The PDK used here is IHP SG13G2 with a modified .lib file: the timing, capacitance and power values were changed, while the .lef, .gds and wire RC files are unchanged. All results below are for the modified .lib, and differ from what the original PDK gives.

--- src/rtl/mips_multicycle_ctrl.sv ---
// Multicycle MIPS main control FSM. The addi states exist only when MIPS_CTRL_ADDI_EN is defined.
// Latency: Moore outputs decoded from State. In FETCH, IRWrite and PCWrite follow MemReady combinationally.
// Backpressure: each cycle MemReady is low holds FETCH, MEMRD or MEMWR for one more cycle.
module mips_multicycle_ctrl (
    input  logic       clk,
    input  logic       rst_n,
    input  logic [5:0] Op,
    input  logic       MemReady,
    output logic       MemWrite,
    output logic       IRWrite,
    output logic       PCWrite,
    output logic       Branch,
    output logic [1:0] PCSrc,
    output logic       ALUSrcA,
    output logic [1:0] ALUSrcB,
    output logic       IorD,
    output logic       RegWrite,
    output logic       RegDst,
    output logic       MemtoReg,
    output logic [1:0] ALUOp,
    output logic [3:0] State,
    output logic       IllegalOp
);

    localparam logic [3:0] S_FETCH   = 4'd0;
    localparam logic [3:0] S_DECODE  = 4'd1;
    localparam logic [3:0] S_MEMADR  = 4'd2;
    localparam logic [3:0] S_MEMRD   = 4'd3;
    localparam logic [3:0] S_MEMWB   = 4'd4;
    localparam logic [3:0] S_MEMWR   = 4'd5;
    localparam logic [3:0] S_EXECUTE = 4'd6;
    localparam logic [3:0] S_ALUWB   = 4'd7;
    localparam logic [3:0] S_BEQ     = 4'd8;
`ifdef MIPS_CTRL_ADDI_EN
    localparam logic [3:0] S_ADDIEX  = 4'd9;
    localparam logic [3:0] S_ADDIWB  = 4'd10;
    localparam logic [5:0] OP_ADDI   = 6'b001000;
`endif
    localparam logic [3:0] S_JUMP    = 4'd11;

    localparam logic [5:0] OP_LW    = 6'b100011;
    localparam logic [5:0] OP_SW    = 6'b101011;
    localparam logic [5:0] OP_RTYPE = 6'b000000;
    localparam logic [5:0] OP_BEQ   = 6'b000100;
    localparam logic [5:0] OP_J     = 6'b000010;

    logic [3:0] state_q;
    logic [3:0] state_d;
    logic       illegal_q;
    logic       illegal_set;

    always_ff @(posedge clk or negedge rst_n) begin
        if (!rst_n) begin
            state_q   <= S_FETCH;
            illegal_q <= 1'b0;
        end else begin
            state_q <= state_d;
            if (illegal_set) begin
                illegal_q <= 1'b1;
            end
        end
    end

    always_comb begin
        state_d     = S_FETCH;
        illegal_set = 1'b0;
        case (state_q)
            S_FETCH:   state_d = MemReady ? S_DECODE : S_FETCH;
            S_DECODE: begin
                case (Op)
                    OP_LW, OP_SW: state_d = S_MEMADR;
                    OP_RTYPE:     state_d = S_EXECUTE;
                    OP_BEQ:       state_d = S_BEQ;
`ifdef MIPS_CTRL_ADDI_EN
                    OP_ADDI:      state_d = S_ADDIEX;
`endif
                    OP_J:         state_d = S_JUMP;
                    default: begin
                        state_d     = S_FETCH;
                        illegal_set = 1'b1;
                    end
                endcase
            end
            // IR is held after DECODE, so Op is still the current instruction here.
            S_MEMADR:  state_d = (Op == OP_SW) ? S_MEMWR : S_MEMRD;
            S_MEMRD:   state_d = MemReady ? S_MEMWB : S_MEMRD;
            S_MEMWR:   state_d = MemReady ? S_FETCH : S_MEMWR;
            S_EXECUTE: state_d = S_ALUWB;
`ifdef MIPS_CTRL_ADDI_EN
            S_ADDIEX:  state_d = S_ADDIWB;
`endif
            default:   state_d = S_FETCH;
        endcase
    end

    // Reset forces every control low, including the MemReady-driven FETCH strobes.
    always_comb begin
        MemWrite = 1'b0;
        IRWrite  = 1'b0;
        PCWrite  = 1'b0;
        Branch   = 1'b0;
        PCSrc    = 2'b00;
        ALUSrcA  = 1'b0;
        ALUSrcB  = 2'b00;
        IorD     = 1'b0;
        RegWrite = 1'b0;
        RegDst   = 1'b0;
        MemtoReg = 1'b0;
        ALUOp    = 2'b00;
        if (rst_n) begin
            case (state_q)
                S_FETCH: begin
                    ALUSrcB = 2'b01;
                    IRWrite = MemReady;
                    PCWrite = MemReady;
                end
                S_DECODE:  ALUSrcB = 2'b11;
                S_MEMADR: begin
                    ALUSrcA = 1'b1;
                    ALUSrcB = 2'b10;
                end
                S_MEMRD:   IorD = 1'b1;
                S_MEMWB: begin
                    MemtoReg = 1'b1;
                    RegWrite = 1'b1;
                end
                S_MEMWR: begin
                    IorD     = 1'b1;
                    MemWrite = 1'b1;
                end
                S_EXECUTE: begin
                    ALUSrcA = 1'b1;
                    ALUOp   = 2'b10;
                end
                S_ALUWB: begin
                    RegDst   = 1'b1;
                    RegWrite = 1'b1;
                end
                S_BEQ: begin
                    ALUSrcA = 1'b1;
                    ALUOp   = 2'b01;
                    PCSrc   = 2'b01;
                    Branch  = 1'b1;
                end
`ifdef MIPS_CTRL_ADDI_EN
                S_ADDIEX: begin
                    ALUSrcA = 1'b1;
                    ALUSrcB = 2'b10;
                end
                S_ADDIWB:  RegWrite = 1'b1;
`endif
                S_JUMP: begin
                    PCSrc   = 2'b10;
                    PCWrite = 1'b1;
                end
                default: ;
            endcase
        end
    end

    assign State     = state_q;
    assign IllegalOp = illegal_q;

endmodule

--- config.mk ---
export PLATFORM = ihp-sg13g2
export DESIGN_NAME = mips_multicycle_ctrl
export DESIGN_NICKNAME = d
export VERILOG_FILES = /design/src/rtl/mips_multicycle_ctrl.sv
export SDC_FILE = /design/constraint.sdc
export NUM_CORES = 1
export LEC_CHECK = 0
export ABC_AREA = 1
export ABC_CLOCK_PERIOD_IN_PS = 800
export BUFFER_PORTS_ARGS = -buffer_cell sg13g2_buf_2
export CORE_AREA = 20 20 83 86
export DETAILED_ROUTE_END_ITERATION = 10
export DIE_AREA = 0 0 103 106
export GPL_TIMING_DRIVEN = 0
export LIB_FILES = /design/modified/sg13g2_stdcell_typ_1p20V_25C.lib
export SYNTH_ARGS = -nofsm -noshare
export SYNTH_HDL_FRONTEND = slang
export SYNTH_SLANG_ARGS = --single-unit
--- constraint.sdc ---
create_clock -name clk -period 0.8 [get_ports clk]
set_clock_uncertainty 0.05 [all_clocks]
set_input_delay 0.08 -clock clk [delete_from_list [all_inputs] [get_ports clk]]
set_output_delay 0.08 -clock clk [all_outputs]
set_load 0.02 [all_outputs]
--- ihp-sg13g2_excerpts/config.mk ---
# Some lines of ihp-sg13g2/config.mk
# A value set with ?= is a default, which the design's own settings replace.
export DONT_USE_CELLS += \
sg13g2_lgcp_1 \
sg13g2_sighold \
sg13g2_slgcp_1 \
sg13g2_dfrbp_2
export IO_PLACER_V ?= Metal2
export IO_PLACER_H ?= Metal3
export MIN_ROUTING_LAYER    ?= Metal2
export MAX_ROUTING_LAYER    ?= Metal5
--- ihp-sg13g2_excerpts/tech.lef ---
# Some lines of ihp-sg13g2/lef/sg13g2_tech.lef
LAYER Metal2
  TYPE ROUTING ;
  DIRECTION VERTICAL ;
  PITCH 0.48 ;
  WIDTH 0.20 ;
END Metal2
LAYER Metal3
  TYPE ROUTING ;
  DIRECTION HORIZONTAL ;
  PITCH 0.42 ;
  WIDTH 0.20 ;
END Metal3
LAYER Metal4
  TYPE ROUTING ;
  DIRECTION VERTICAL ;
  PITCH 0.48 ;
  WIDTH 0.20 ;
END Metal4
LAYER Metal5
  TYPE ROUTING ;
  DIRECTION HORIZONTAL ;
  PITCH 0.42 ;
  WIDTH 0.20 ;
END Metal5
# Some lines of ihp-sg13g2/lef/sg13g2_stdcell.lef
SITE CoreSite
  CLASS CORE ;
  SIZE 0.48 BY 3.78 ;
END CoreSite
--- ihp-sg13g2_excerpts/setRC.tcl ---
# Some lines of ihp-sg13g2/setRC.tcl
# Resistance in kohm and capacitance in pF, per um of wire. Final timing uses extracted values instead.
set_layer_rc -layer Metal2 -resistance 2.53519E-03 -capacitance 1.69121E-04
set_layer_rc -layer Metal3 -resistance 1.54329E-03 -capacitance 1.82832E-04
set_layer_rc -layer Metal4 -resistance 6.31424E-04 -capacitance 1.66454E-04
set_layer_rc -layer Metal5 -resistance 6.84051E-04 -capacitance 8.57431E-05
set_wire_rc -signal -resistance 2.07259E-03 -capacitance 1.73072E-04
set_wire_rc -clock -resistance 2.48603E-03 -capacitance 1.44812E-04
--- ihp-sg13g2_excerpts/modified/cells.lib ---
/* modified .lib: these are not the original PDK's values */
/* An excerpt, not the whole library; the values are the modified ones that the flow read. It holds,
   for a selection of cell families, the type with the most total area after synthesis of the first
   run. It also covers part of the worst setup path after layout of the first run. Delay tables are
   given for some arcs of that path, cut to the rows and columns near its slews and loads. The other
   tables are samples, cut to their first index points. Everything else is left out. */
/* /design/modified/sg13g2_stdcell_typ_1p20V_25C.lib (modified) */
library (sg13g2_stdcell_typ_1p20V_25C) {
  delay_model : table_lookup;
  capacitive_load_unit (1,pf);
  leakage_power_unit : "1pW";
  time_unit : "1ns";
  voltage_unit : "1V";
  nom_voltage : 1.2;
  power_lut_template (POWER_7x7ds1) {
    variable_1 : input_transition_time;
    variable_2 : total_output_net_capacitance;
  }
  lu_table_template (TIMING_DELAY_7x7ds1) {
    variable_1 : input_net_transition;
    variable_2 : total_output_net_capacitance;
  }
  power_lut_template (passive_POWER_7x1ds1) {
    variable_1 : input_transition_time;
  }
  cell (sg13g2_a21oi_1) {
    area : 9.072;
    cell_leakage_power : 117.911;
    pin (Y) {
      direction : "output";
      function : "!((A1*A2)+B1)";
      max_capacitance : 0.3;
      timing () {
        related_pin : "A1";
        timing_sense : negative_unate;
        timing_type : combinational;
        cell_rise (TIMING_DELAY_7x7ds1) {
          index_1 ("0.0186, 0.0966");
          index_2 ("0.001, 0.0234");
          values ( \
            "0.059576, 0.226953", \
            "0.0922627, 0.268176" \
          );
        }
      }
    }
    pin (A1) {
      direction : "input";
      capacitance : 0.00328517;
      rise_capacitance : 0.00325465;
      fall_capacitance : 0.00331569;
    }
    pin (A2) {
      direction : "input";
      capacitance : 0.00332394;
      rise_capacitance : 0.00337444;
      fall_capacitance : 0.00327344;
    }
    pin (B1) {
      direction : "input";
      capacitance : 0.00313734;
      rise_capacitance : 0.00321419;
      fall_capacitance : 0.00306049;
    }
  }
  cell (sg13g2_buf_1) {
    area : 7.2576;
    cell_leakage_power : 82.7377;
    pin (X) {
      direction : "output";
      function : "A";
      max_capacitance : 0.3;
    }
    pin (A) {
      direction : "input";
      capacitance : 0.00167491;
      rise_capacitance : 0.00169662;
      fall_capacitance : 0.0016532;
    }
  }
  cell (sg13g2_buf_8) {
    area : 23.5872;
    pin (X) {
      direction : "output";
      function : "A";
      max_capacitance : 2.4;
      timing () {
        related_pin : "A";
        timing_sense : positive_unate;
        timing_type : combinational;
        cell_rise (TIMING_DELAY_7x7ds1) {
          index_1 ("0.0186, 0.0966");
          index_2 ("0.001, 0.1872, 0.312");
          values ( \
            "0.0938623, 0.216234, 0.289931", \
            "0.15738, 0.281728, 0.355174" \
          );
        }
      }
    }
    pin (A) {
      direction : "input";
      capacitance : 0.00633868;
      rise_capacitance : 0.00644455;
      fall_capacitance : 0.00623281;
    }
  }
  cell (sg13g2_dfrbpq_1) {
    area : 48.9888;
    cell_leakage_power : 280.784;
    pin (Q) {
      direction : "output";
      function : "IQ";
      max_capacitance : 0.3;
    }
    pin (CLK) {
      direction : "input";
      capacitance : 0.00282507;
      rise_capacitance : 0.00302874;
      fall_capacitance : 0.00258746;
      internal_power () {
        rise_power (passive_POWER_7x1ds1) {
          index_1 ("0.0186, 0.0966, 0.174");
          values ( \
            "0.0110468, 0.0106605, 0.0106869" \
          );
        }
      }
    }
    pin (D) {
      direction : "input";
      capacitance : 0.00144801;
      rise_capacitance : 0.00143772;
      fall_capacitance : 0.00145831;
    }
    pin (RESET_B) {
      direction : "input";
      capacitance : 0.00518839;
      rise_capacitance : 0.00519852;
      fall_capacitance : 0.00517995;
    }
    ff (IQ,IQN) {
      clear : "RESET_B'";
      clocked_on : "CLK";
      next_state : "D";
    }
  }
  cell (sg13g2_dfrbpq_2) {
    area : 50.8032;
    pin (Q) {
      direction : "output";
      function : "IQ";
      max_capacitance : 0.6;
      timing () {
        related_pin : "CLK";
        timing_sense : non_unate;
        timing_type : rising_edge;
        cell_fall (TIMING_DELAY_7x7ds1) {
          index_1 ("0.0186, 0.0966");
          index_2 ("0.001, 0.0468");
          values ( \
            "0.216835, 0.29792", \
            "0.265685, 0.346676" \
          );
        }
      }
    }
    pin (CLK) {
      direction : "input";
      capacitance : 0.00283464;
      rise_capacitance : 0.00303865;
      fall_capacitance : 0.00259662;
    }
    pin (D) {
      direction : "input";
      capacitance : 0.00145175;
      rise_capacitance : 0.0014416;
      fall_capacitance : 0.0014619;
    }
    pin (RESET_B) {
      direction : "input";
      capacitance : 0.00523333;
      rise_capacitance : 0.0052439;
      fall_capacitance : 0.00522453;
    }
    ff (IQ,IQN) {
      clear : "RESET_B'";
      clocked_on : "CLK";
      next_state : "D";
    }
  }
  cell (sg13g2_inv_1) {
    area : 5.4432;
    cell_leakage_power : 32.1316;
    pin (Y) {
      direction : "output";
      function : "!(A)";
      max_capacitance : 0.3;
    }
    pin (A) {
      direction : "input";
      capacitance : 0.00209324;
      rise_capacitance : 0.00213102;
      fall_capacitance : 0.00205547;
    }
  }
  cell (sg13g2_inv_2) {
    area : 7.2576;
    pin (Y) {
      direction : "output";
      function : "!(A)";
      max_capacitance : 0.6;
      timing () {
        related_pin : "A";
        timing_sense : negative_unate;
        timing_type : combinational;
        cell_rise (TIMING_DELAY_7x7ds1) {
          index_1 ("0.0186, 0.0966, 0.174");
          index_2 ("0.001, 0.0468");
          values ( \
            "0.0239616, 0.112965", \
            "0.0451091, 0.169799", \
            "0.0553775, 0.214541" \
          );
        }
      }
    }
    pin (A) {
      direction : "input";
      capacitance : 0.00414266;
      rise_capacitance : 0.00421677;
      fall_capacitance : 0.00406855;
    }
  }
  cell (sg13g2_nand2_1) {
    area : 7.2576;
    cell_leakage_power : 60.1217;
    pin (Y) {
      direction : "output";
      function : "!(A*B)";
      max_capacitance : 0.3;
      internal_power () {
        related_pin : "B";
        rise_power (POWER_7x7ds1) {
          index_1 ("0.0186, 0.0966, 0.174");
          index_2 ("0.001, 0.0234");
          values ( \
            "0.00257032, 0.00276473", \
            "0.00236931, 0.00258536", \
            "0.0025226, 0.0025041" \
          );
        }
      }
    }
    pin (A) {
      direction : "input";
      capacitance : 0.00230874;
      rise_capacitance : 0.00234211;
      fall_capacitance : 0.00227538;
    }
    pin (B) {
      direction : "input";
      capacitance : 0.0023825;
      rise_capacitance : 0.00247682;
      fall_capacitance : 0.00228816;
    }
  }
  cell (sg13g2_nand4_1) {
    area : 10.8864;
    pin (Y) {
      direction : "output";
      function : "!(A*B*C*D)";
      max_capacitance : 0.3;
      timing () {
        related_pin : "A";
        timing_sense : negative_unate;
        timing_type : combinational;
        cell_fall (TIMING_DELAY_7x7ds1) {
          index_1 ("0.0186, 0.0966, 0.174");
          index_2 ("0.001, 0.0234, 0.039");
          values ( \
            "0.0599993, 0.248021, 0.376651", \
            "0.087448, 0.282976, 0.412088", \
            "0.106788, 0.317882, 0.447807" \
          );
        }
      }
    }
    pin (A) {
      direction : "input";
      capacitance : 0.00229682;
      rise_capacitance : 0.00232198;
      fall_capacitance : 0.00227166;
    }
    pin (B) {
      direction : "input";
      capacitance : 0.00240827;
      rise_capacitance : 0.00248558;
      fall_capacitance : 0.00233095;
    }
    pin (C) {
      direction : "input";
      capacitance : 0.00242326;
      rise_capacitance : 0.00251074;
      fall_capacitance : 0.00233578;
    }
    pin (D) {
      direction : "input";
      capacitance : 0.00239947;
      rise_capacitance : 0.00249702;
      fall_capacitance : 0.00230194;
    }
  }
  cell (sg13g2_nor2_1) {
    area : 7.2576;
    cell_leakage_power : 48.9249;
    pin (Y) {
      direction : "output";
      function : "!(A+B)";
      max_capacitance : 0.3;
      internal_power () {
        related_pin : "B";
        rise_power (POWER_7x7ds1) {
          index_1 ("0.0186, 0.0966, 0.174");
          index_2 ("0.001, 0.0234, 0.039");
          values ( \
            "0.00322055, 0.00382292, 0.00382653", \
            "0.00310027, 0.00345773, 0.00350893", \
            "0.00332244, 0.00342583, 0.00345328" \
          );
        }
      }
    }
    pin (A) {
      direction : "input";
      capacitance : 0.0026758;
      rise_capacitance : 0.00265072;
      fall_capacitance : 0.00270088;
    }
    pin (B) {
      direction : "input";
      capacitance : 0.00256877;
      rise_capacitance : 0.00263364;
      fall_capacitance : 0.0025039;
    }
  }
  cell (sg13g2_nor2_2) {
    area : 10.8864;
    pin (Y) {
      direction : "output";
      function : "!(A+B)";
      max_capacitance : 0.3;
      timing () {
        related_pin : "A";
        timing_sense : negative_unate;
        timing_type : combinational;
        cell_rise (TIMING_DELAY_7x7ds1) {
          index_1 ("0.0186, 0.0966, 0.174");
          index_2 ("0.001, 0.0234");
          values ( \
            "0.0405764, 0.109389", \
            "0.0646099, 0.141005", \
            "0.0768281, 0.165552" \
          );
        }
      }
    }
    pin (A) {
      direction : "input";
      capacitance : 0.00510692;
      rise_capacitance : 0.00506669;
      fall_capacitance : 0.00514716;
    }
    pin (B) {
      direction : "input";
      capacitance : 0.0049318;
      rise_capacitance : 0.00506099;
      fall_capacitance : 0.00480261;
    }
  }
  cell (sg13g2_o21ai_1) {
    area : 9.072;
    cell_leakage_power : 63.32;
    pin (Y) {
      direction : "output";
      function : "!((A1+A2)*B1)";
      max_capacitance : 0.3;
      timing () {
        related_pin : "A1";
        timing_sense : negative_unate;
        timing_type : combinational;
        cell_rise (TIMING_DELAY_7x7ds1) {
          index_1 ("0.0186, 0.0966");
          index_2 ("0.001, 0.0234, 0.039");
          values ( \
            "0.0688467, 0.230336, 0.340914", \
            "0.0982087, 0.263713, 0.374582" \
          );
        }
      }
    }
    pin (A1) {
      direction : "input";
      capacitance : 0.00313554;
      rise_capacitance : 0.00322169;
      fall_capacitance : 0.0030494;
    }
    pin (A2) {
      direction : "input";
      capacitance : 0.00310676;
      rise_capacitance : 0.00328061;
      fall_capacitance : 0.0029329;
    }
    pin (B1) {
      direction : "input";
      capacitance : 0.00298496;
      rise_capacitance : 0.00306865;
      fall_capacitance : 0.00290127;
    }
  }
  cell (sg13g2_or2_1) {
    area : 9.072;
    cell_leakage_power : 57.4475;
    pin (X) {
      direction : "output";
      function : "(A+B)";
      max_capacitance : 0.3;
      timing () {
        related_pin : "A";
        timing_sense : positive_unate;
        timing_type : combinational;
        cell_rise (TIMING_DELAY_7x7ds1) {
          index_1 ("0.0186, 0.0966");
          index_2 ("0.001, 0.0234");
          values ( \
            "0.0738404, 0.160267", \
            "0.122525, 0.209637" \
          );
        }
      }
    }
    pin (A) {
      direction : "input";
      capacitance : 0.00202437;
      rise_capacitance : 0.00201663;
      fall_capacitance : 0.00203212;
    }
    pin (B) {
      direction : "input";
      capacitance : 0.00188364;
      rise_capacitance : 0.00192615;
      fall_capacitance : 0.00184112;
    }
  }
}
The following results are with the modified .lib, not the original.
=== Use of the excerpt's cells after synthesis of the first run ===
{| class="wikitable"
|+ Cells by type
! cell type !! count !! area (µm²)
|-
| dfrbpq_1 || 5 || 244.9
|-
| nand2_1 || 18 || 130.6
|-
| nor2_1 || 15 || 108.9
|-
| inv_1 || 13 || 70.8
|-
| nor2_2 || 4 || 43.5
|-
| inv_2 || 4 || 29.0
|-
| o21ai_1 || 3 || 27.2
|-
| nand4_1 || 2 || 21.8
|-
| buf_1 || 2 || 14.5
|-
| a21oi_1 || 1 || 9.1
|-
| or2_1 || 1 || 9.1
|-
| other types (9) || 23 || 228.6
|-
| total || 91 || 938.0
|}

=== Worst setup path after layout of the first run, arc by arc ===
Extracted parasitics: loads include the wires, and delays are computed at the effective capacitance, not at the whole load.

* Path kind: reg-to-output
* Clock arrival at the launching flip-flop: 0.2420 ns

{| class="wikitable"
|+ Arc by arc
! cell type !! arc !! edges !! input wire delay (ns) !! input slew (ns) !! fanout !! load capacitance (pF) !! cell delay (ns) !! output arrival (ns)
|-
| dfrbpq_2 || CLK -> Q || rise -> fall || 0.0000 || 0.0618 || 5 || 0.0258 || 0.2877 || 0.5297
|-
| nor2_2 || A -> Y || fall -> rise || 0.0001 || 0.0676 || 3 || 0.0136 || 0.0969 || 0.6267
|-
| nand4_1 || A -> Y || rise -> fall || 0.0000 || 0.0800 || 2 || 0.0080 || 0.1420 || 0.7687
|-
| inv_2 || A -> Y || fall -> rise || 0.0001 || 0.1317 || 3 || 0.0183 || 0.1028 || 0.8716
|-
| buf_8 || A -> X || rise -> rise || 0.0001 || 0.0834 || 1 || 0.0079 || 0.1512 || 1.0229
|-
| buf_8 || A -> X || rise -> rise || 0.0001 || 0.0349 || 1 || 0.0223 || 0.1211 || 1.1441
|}

* Data arrival time: 1.1445 ns
* Required time: 0.6700 ns
* Setup slack: -0.4745 ns

The following results are with the modified .lib, not the original.
==> results of run 1 <==
## flip-flops by register name, summed over array words and instances, names as in the netlist
name       count
IllegalOp      1
State          4
## cell families after synthesis
family,after synthesis
buffers and inverters,20
DFF,5
and+or+nand+nor,62
AOI/OAI and AO/OA,4
## routing by layer
layer | vias to the layer above | track usage (%) | wire (µm)
Metal5 | - | 0 | 0
Metal4 | 0 | 0 | 31
Metal3 | 10 | 5.79 | 1300
Metal2 | 330 | 8.87 | 1490
Metal1 | 383 | - | -
## Yosys cell counts
library cell and instances:
nand4_1 2, nand2_2 2, inv_2 4, dfrbpq_1 5
nand3_1 9, nor3_1 5, nor2b_1 2, inv_4 1
buf_1 2, nand2_1 18, nor2_2 4, nand2b_1 1
nand3b_1 1, or2_1 1, nor3_2 1, nor2b_2 1
nor2_1 15, o21ai_1 3, inv_1 13, a21oi_1 1
## power by group
| part | switching, µW | total, µW | internal, µW |
|---|---|---|---|
| clock | 57.2 | 273 | 216 |
| sequential | 44.8 | 455 | 411 |
| combinational | 397 | 1310 | 913 |
| total | 499 | 2040 | 1540 |
## timing repair
action / CTS / global route
setup endpoints to repair: 25 / 25
pin swaps: 14 / 6
gates resized for setup: 28 / 10
setup buffers: 12 / 7
## path summary, 6_finish.rpt
check                                 startpoint               endpoint  slack [ns]  depth (start not counted)
max reg2reg                   State[3]$_DFF_PN0_     State[2]$_DFF_PN0_       -0.32                          7
min                                        Op[3]     State[2]$_DFF_PN0_        0.08                          3
max                           State[0]$_DFF_PN0_               PCSrc[0]       -0.47                          5
min in group asynchronous                  rst_n     State[0]$_DFF_PN0_        0.33                          2
min reg2reg                IllegalOp$_DFFE_PN0P_  IllegalOp$_DFFE_PN0P_        0.45                          3
max in group asynchronous                  rst_n     State[3]$_DFF_PN0_        0.34                          2
## final cells by class
class / instances / area, µm²
Timing Repair Buffer: 46 / 684
Multi-Input combinational cell: 66 / 617
Clock buffer: 4 / 41.7
Inverter: 18 / 140
Buffer: 2 / 47.2
Sequential cell: 5 / 254
Fill cell: 232 / 1990
## worst max-delay path, cell delays in order, from the launching register on
cell,delay (ns)
dfrbpq_2,0.29
nor2_2,0.10
nand4_1,0.14
inv_2,0.10
buf_8,0.15
buf_8,0.12
## stage by stage
stage                     worst slack (ns)  total power, µW  area [µm²]  instances  hold slack [ns]
after floorplan                     -0.151              856        1010         91            0.156
after global placement              -0.247             1100        1270        119            0.300
after detailed placement            -0.514             1100        1280        120            0.300
after CTS                           -0.464             1840        1680        135           0.0762
after global routing                -0.557             2130        1780        141           0.0925
final                               -0.475             2040        1780        141           0.0793
==> out/qor.txt, run 1 <==
library cells used by synthesis: 20
CTS sink cnt: 5
initial drt markers: 23
PwrDens: 1140 nW/µm²
Yosys reg bits: 5
number of nets still failing antenna checks after routing: 0
CTS tree: built
crit-path max FO: 5
synth warn: 1
violated checks: setup timing
largest family of logic cells by synthesized area: simple AND/OR/NAND/NOR gates
commonest non-fill, non-tap cells in the layout: buf_8, buf_2, nand2_1
core area: 3770 µm²
first-pass GRT wire length: 4370 µm
mux contribution to synthesized area: 0%
H-tree depth: 1
compound-cell area share of the yosys netlist: 3.87%
Slew headroom: 92.9%
worst setup margin: -0.475 ns
Avg Vias per Cell: 5.13
DP HPWL: 2150 µm
CP Class: flop to output pin
ANT cells: 0
clock root buffer: buf_2
Syn Inst Count: 91
CP arrival: 1.14 ns
worst skew pair latency: 0.24 ns
IO Port Bufs: 28
Peak VDD IR: 0.0121 V
count of final setup violators: 24
Via Count: 723
TNS Setup: -8.10 ns
Bufs on Longest Clock Path: 2
HP Class: primary input to flop
syn_area_per_cell: 10.3 µm²
largest net degree at the start of global routing: 9
die height: 106 µm
sequential area share after synthesis: 26.1%
Core Rows: 16
simple-gate share of the synthesized area: 56.7%
final wirelength: 2830 µm
Die Span X: 103 µm
outcome: finished, violations left
# DRC: 0
grt ovf: 0
Final GP Congestion: 0.563
RSZ-0062 raised after global routing: true
Worst-path clk slew: 0.06 ns
Die ar.: 10,900 µm²
DR WL/cell: 20.1 µm
starting density of the core: 24.9%
max_cap viols: 0
layout cell share with drive strength beyond 1: 53.2%
Leakage Power: 0.133 µW
Max Slew Vio Count: 0
share of the synthesized area in the top cell type: 26.1%
Ports: 29
Hold-fix buffers, CTS: 0
Num CTS Buffers: 3
num tapcells: 0
Tot GR Track Use: 3.55%
Worst EP required: 0.67 ns
Fin. Hold Viols: 0
initial antenna violation count: 0
most common cell after layout, fill and taps aside: buf_8
synthesized area: 938 µm²
final period demand of the worst path: 1.27 ns
Post-Syn Nets: 100
largest area contributor in the netlist: dfrbpq_1
period utilization: 159%
Util after Layout: 47.3%
pins over their fanout limit: 0
Area contributors post-synth: dfrbpq_1, nand2_1, nor2_1
P&R area growth vs syn: 90.1%
nets: 151
xor/xnor share of the synthesized area: 0%
worst slew pin tran: 0.177 ns
Startpoint Class: flop
drt pass-1 iters: 4
vias in the first global route: 750
crit path capture type: output pin
f_max: 0.785 GHz
Note: power is estimated with default switching activity, not from simulation.
==> run 2: changes to the inputs <==
--- a/config.mk
+++ b/config.mk
@@ -7,7 +7,7 @@
 export LEC_CHECK = 0
 export ABC_AREA = 1
 export ABC_CLOCK_PERIOD_IN_PS = 800
-export BUFFER_PORTS_ARGS = -buffer_cell sg13g2_buf_2
+export BUFFER_PORTS_ARGS = -buffer_cell sg13g2_buf_1
 export CORE_AREA = 20 20 83 86
 export DETAILED_ROUTE_END_ITERATION = 10
 export DIE_AREA = 0 0 103 106
The following results are with the modified .lib, not the original.
==> out/qor.txt, run 2 (synthesized netlist as in run 1, its figures left out) <==
outcome: finished, violations left
violated checks: setup timing
Slew headroom: 92.8%
Worst EP required: 0.67 ns
switching pwr: 518 µW
hold_ws: 0.107 ns
f_max: 0.749 GHz
number of nets still failing antenna checks after routing: 0
WL Metal4: 46 µm
Hold-fix buffers, CTS: 0
CTS tree: built
worst setup margin: -0.534 ns
worst r2r path cells: 8
die height: 106 µm
commonest non-fill, non-tap cells in the layout: buf_8, buf_1, nor2_2, nand2_1, nand3_1
internal power: 1500 µW
P&R area growth vs syn: 93.0%
TNS Setup: -8.74 ns
grt Metal4 use: 0%
final period demand of the worst path: 1.33 ns
most common cell after layout, fill and taps aside: buf_8
num tapcells: 0
clock root buffer: buf_2
Peak VDD IR: 0.00682 V
Fin. Hold Viols: 0
Die ar.: 10,900 µm²
worst slew pin tran: 0.180 ns
DR WL/cell: 22.0 µm
Leakage Power: 0.135 µW
HP Class: primary input to flop
worst r2r dst: IllegalOp$_DFFE_PN0P_
H-tree depth: 1
Tot GR Track Use: 3.87%
pins over their fanout limit: 0
CTS sink cnt: 5
initial antenna violation count: 0
nets: 151
layout cell share with drive strength beyond 1: 52.5%
starting density of the core: 24.9%
RSZ-0062 raised after global routing: true
R2R Setup Slk: -0.29 ns
GRT Max-Usage Layer: Metal2
final wirelength: 3100 µm
Reg power frac: 23.0%
Final GP Congestion: 0.564
GR Util Metal2: 10.8%
Metal3 Resource Use GR: 5.53%
initial drt markers: 60
DP HPWL: 2160 µm
Detail Route Metal3 WL: 1320 µm
worst skew pair latency: 0.24 ns
Layout Cells excl Fill: 141
CP arrival: 1.20 ns
crit-path max FO: 5
WHS Endpoint: State[3]$_DFF_PN0_
worst r2r src: State[3]$_DFF_PN0_
core area: 3770 µm²
IO Port Bufs: 28
period utilization: 167%
Bufs on Longest Clock Path: 2
drt pass-1 iters: 4
Core Rows: 16
HP Start: Op[5]
overall power: 2020 µW
placed insts: 120
max reg flops: 4
Avg Vias per Cell: 5.36
Ports: 29
crit path capture type: output pin
Num CTS Buffers: 3
# DRC: 0
count of final setup violators: 24
Startpoint Class: flop
fraction of power spent switching nets: 25.7%
largest net degree at the start of global routing: 9
Die Span X: 103 µm
grt ovf: 0
first-pass GRT wire length: 4670 µm
max_cap viols: 0
Util after Layout: 48.0%
Max Slew Vio Count: 0
Metal2 wire length: 1730 µm
Clk pwr share: 13.5%
CP Class: flop to output pin
Worst-path clk slew: 0.06 ns
share of total power in combinational logic: 63.5%
vias in the first global route: 713
PwrDens: 1110 nW/µm²
Via Count: 756
Hold Path Stages: 4
ANT cells: 0
-- run 2: how the worst max path moves through the flow --
stage	startpoint	end	slack, ns	depth (start not counted)
floorplan	State[3]$_DFF_PN0_	RegWrite	-0.15	6
global placement	rst_n	ALUSrcB[0]	-0.43	4
detailed placement	rst_n	IorD	-0.56	5
CTS	State[3]$_DFF_PN0_	PCWrite	-0.46	4
global route	State[0]$_DFF_PN0_	PCWrite	-0.63	5
finish	State[0]$_DFF_PN0_	PCWrite	-0.53	5
-- run 2: power groups by stage --
| stage | Combinational [µW] | Clock, µW | Sequential, µW |
|---|---|---|---|
| CTS | 1010 | 277 | 452 |
| detailed placement | 599 | 0 | 453 |
| global placement | 584 | 0 | 452 |
| global route | 1340 | 287 | 466 |
| floorplan | 380 | 0 | 476 |
| finish | 1280 | 273 | 464 |
-- run 2: cell type report --
type                    instances  area [µm²]
inverters                      18         140
plain buffers                   2        47.2
repair buffers                 46         693
flip-flops and latches          5         254
fillers                       222        1960
multi-input cells              66         635
clock buffers                   4        41.7
-- run 2: per-layer routing --
layer	vias to the layer above	share of wire [%]
Metal3	16	43
Metal5	-	0
Metal4	0	1.5
Metal2	355	56
Metal1	385	-
-- run 2: what timing repair did --
item / in CTS / in global routing
setup buffers: 16 / 4
pin swaps: 9 / 8
resized for setup: 47 / 20
endpoints found under the setup margin: 25 / 24
cloned: 0 / 0
-- run 2: worst max-delay path, cell delays in order (launching register included) --
cell and delay [ns]:
dfrbpq_2 0.31, nand2_2 0.11, inv_4 0.06, nand4_1 0.17
o21ai_1 0.12, buf_8 0.20
-- run 2: stage by stage --
step	cell area [µm²]	worst slack, ns
final	1810	-0.534
after detailed placement	1220	-0.563
after floorplan	1010	-0.151
after global placement	1220	-0.427
after global routing	1810	-0.628
after CTS	1660	-0.462
==> run 3: changes to the inputs <==
--- a/config.mk
+++ b/config.mk
@@ -13,6 +13,7 @@
 export DIE_AREA = 0 0 103 106
 export GPL_TIMING_DRIVEN = 0
 export LIB_FILES = /design/modified/sg13g2_stdcell_typ_1p20V_25C.lib
+export REMOVE_ABC_BUFFERS = 1
 export SYNTH_ARGS = -nofsm -noshare
 export SYNTH_HDL_FRONTEND = slang
 export SYNTH_SLANG_ARGS = --single-unit
The following results are with the modified .lib, not the original.
==> out/qor.txt, run 3 (synthesized netlist as in run 1, its figures left out) <==
outcome: finished, violations left
violated checks: setup timing
Final GP Congestion: 0.527
DR WL/cell: 19.6 µm
H-tree depth: 1
P&R area growth vs syn: 77.6%
nets: 147
CTS sink cnt: 5
crit path capture type: output pin
Ports: 29
max_cap viols: 0
grt ovf: 0
worst skew pair latency: 0.24 ns
Die ar.: 10,900 µm²
Core Rows: 16
PwrDens: 1050 nW/µm²
starting density of the core: 24.9%
Worst EP required: 0.67 ns
GRT Max-Usage Layer: Metal2
Num CTS Buffers: 3
hold_ws: 0.0813 ns
f_max: 0.782 GHz
Slew headroom: 92.8%
Max Slew Vio Count: 0
worst slew pin tran: 0.182 ns
vias in the first global route: 682
ANT cells: 0
HP Class: primary input to flop
crit-path max FO: 5
share of total power in combinational logic: 58.1%
switching pwr: 471 µW
Tot GR Track Use: 3.31%
Die Span X: 103 µm
period utilization: 160%
CTS tree: built
Worst-path clk slew: 0.06 ns
Bufs on Longest Clock Path: 2
max reg flops: 4
initial antenna violation count: 0
final period demand of the worst path: 1.28 ns
drt pass-1 iters: 2
initial drt markers: 34
commonest non-fill, non-tap cells in the layout: buf_1, buf_8, nand2_1
core area: 3770 µm²
Reg power frac: 26.3%
RSZ-0062 raised after global routing: true
largest net degree at the start of global routing: 9
# DRC: 0
fraction of power spent switching nets: 26.9%
final wirelength: 2690 µm
IO Port Bufs: 28
Startpoint Class: flop
layout cell share with drive strength beyond 1: 43.8%
Via Count: 681
Avg Vias per Cell: 4.97
dpl ws: -0.590 ns
CP Class: flop to output pin
first-pass GRT wire length: 4060 µm
Metal3 Resource Use GR: 4.77%
number of nets still failing antenna checks after routing: 0
GR Util Metal2: 9.15%
Peak VDD IR: 0.00615 V
grt Metal4 use: 0%
worst setup margin: -0.479 ns
placed insts: 118
Fin. Hold Viols: 0
internal power: 1280 µW
pins over their fanout limit: 0
Hold-fix buffers, CTS: 0
CP arrival: 1.15 ns
die height: 106 µm
most common cell after layout, fill and taps aside: buf_1
Layout Cells excl Fill: 137
count of final setup violators: 24
DP HPWL: 2090 µm
Clk pwr share: 15.5%
num tapcells: 0
clock root buffer: buf_2
Leakage Power: 0.138 µW
-- run 3: power groups by stage --
stage / Clock [µW] / Sequential (µW) / Combinational, µW
6_report: 272 / 461 / 1020
3_3_place_gp: 0 / 440 / 554
4_1_cts: 275 / 450 / 889
5_1_grt: 286 / 466 / 1080
3_5_place_dp: 0 / 442 / 562
2_1_floorplan: 0 / 465 / 349
-- run 3: metrics by stage --
step | cell area [µm²] | utilization [%] | setup TNS (ns) | total power, µW
finish | 1670 | 44.1 | -7.80 | 1750
global route | 1670 | 44.1 | -9.53 | 1830
CTS | 1540 | 40.8 | -7.38 | 1610
detailed placement | 1130 | 30.0 | -7.03 | 1000
global placement | 1130 | 29.9 | -5.36 | 994
floorplan | 924 | - | -2.32 | 815
-- run 3: routing by layer --
metal,vias up,routed length (µm),part of all wire [%]
Metal1,375,-,-
Metal3,6,1100,41
Metal2,300,1560,58
Metal5,-,0,0
Metal4,0,27,1.0
-- run 3: cell type report --
type	count	area, µm²
Inverter	18	138
Sequential cell	5	252
Multi-Input combinational cell	66	602
Fill cell	243	2110
Timing Repair Buffer	44	631
Clock buffer	4	41.7
-- run 3: worst max-delay path: stages (launching register included) --
cell and delay [ns]:
dfrbpq_2 0.30, inv_4 0.06, nor2_2 0.10, inv_4 0.06
nor2_2 0.06, inv_2 0.06, a21oi_2 0.10, buf_8 0.17
-- run 3: repair_timing --
| action | 4_1_cts | 5_1_grt |
|---|---|---|
| endpoints found under the setup margin | 25 | 25 |
| resized for setup | 52 | 15 |
| pin swaps | 7 | 7 |
| setup buffers | 13 | 4 |
-- run 3: final timing paths --
kind	startpoint	slack [ns]	to	cells after the start
min in group asynchronous	rst_n	0.31	State[0]$_DFF_PN0_	2
worst min register to register	IllegalOp$_DFFE_PN0P_	0.33	IllegalOp$_DFFE_PN0P_	2
worst min-delay path	Op[5]	0.08	State[3]$_DFF_PN0_	4
worst max register to register	State[0]$_DFF_PN0_	-0.32	State[0]$_DFF_PN0_	6
max in group asynchronous	rst_n	0.36	IllegalOp$_DFFE_PN0P_	2
worst max-delay path	State[1]$_DFF_PN0_	-0.48	ALUSrcB[1]	7
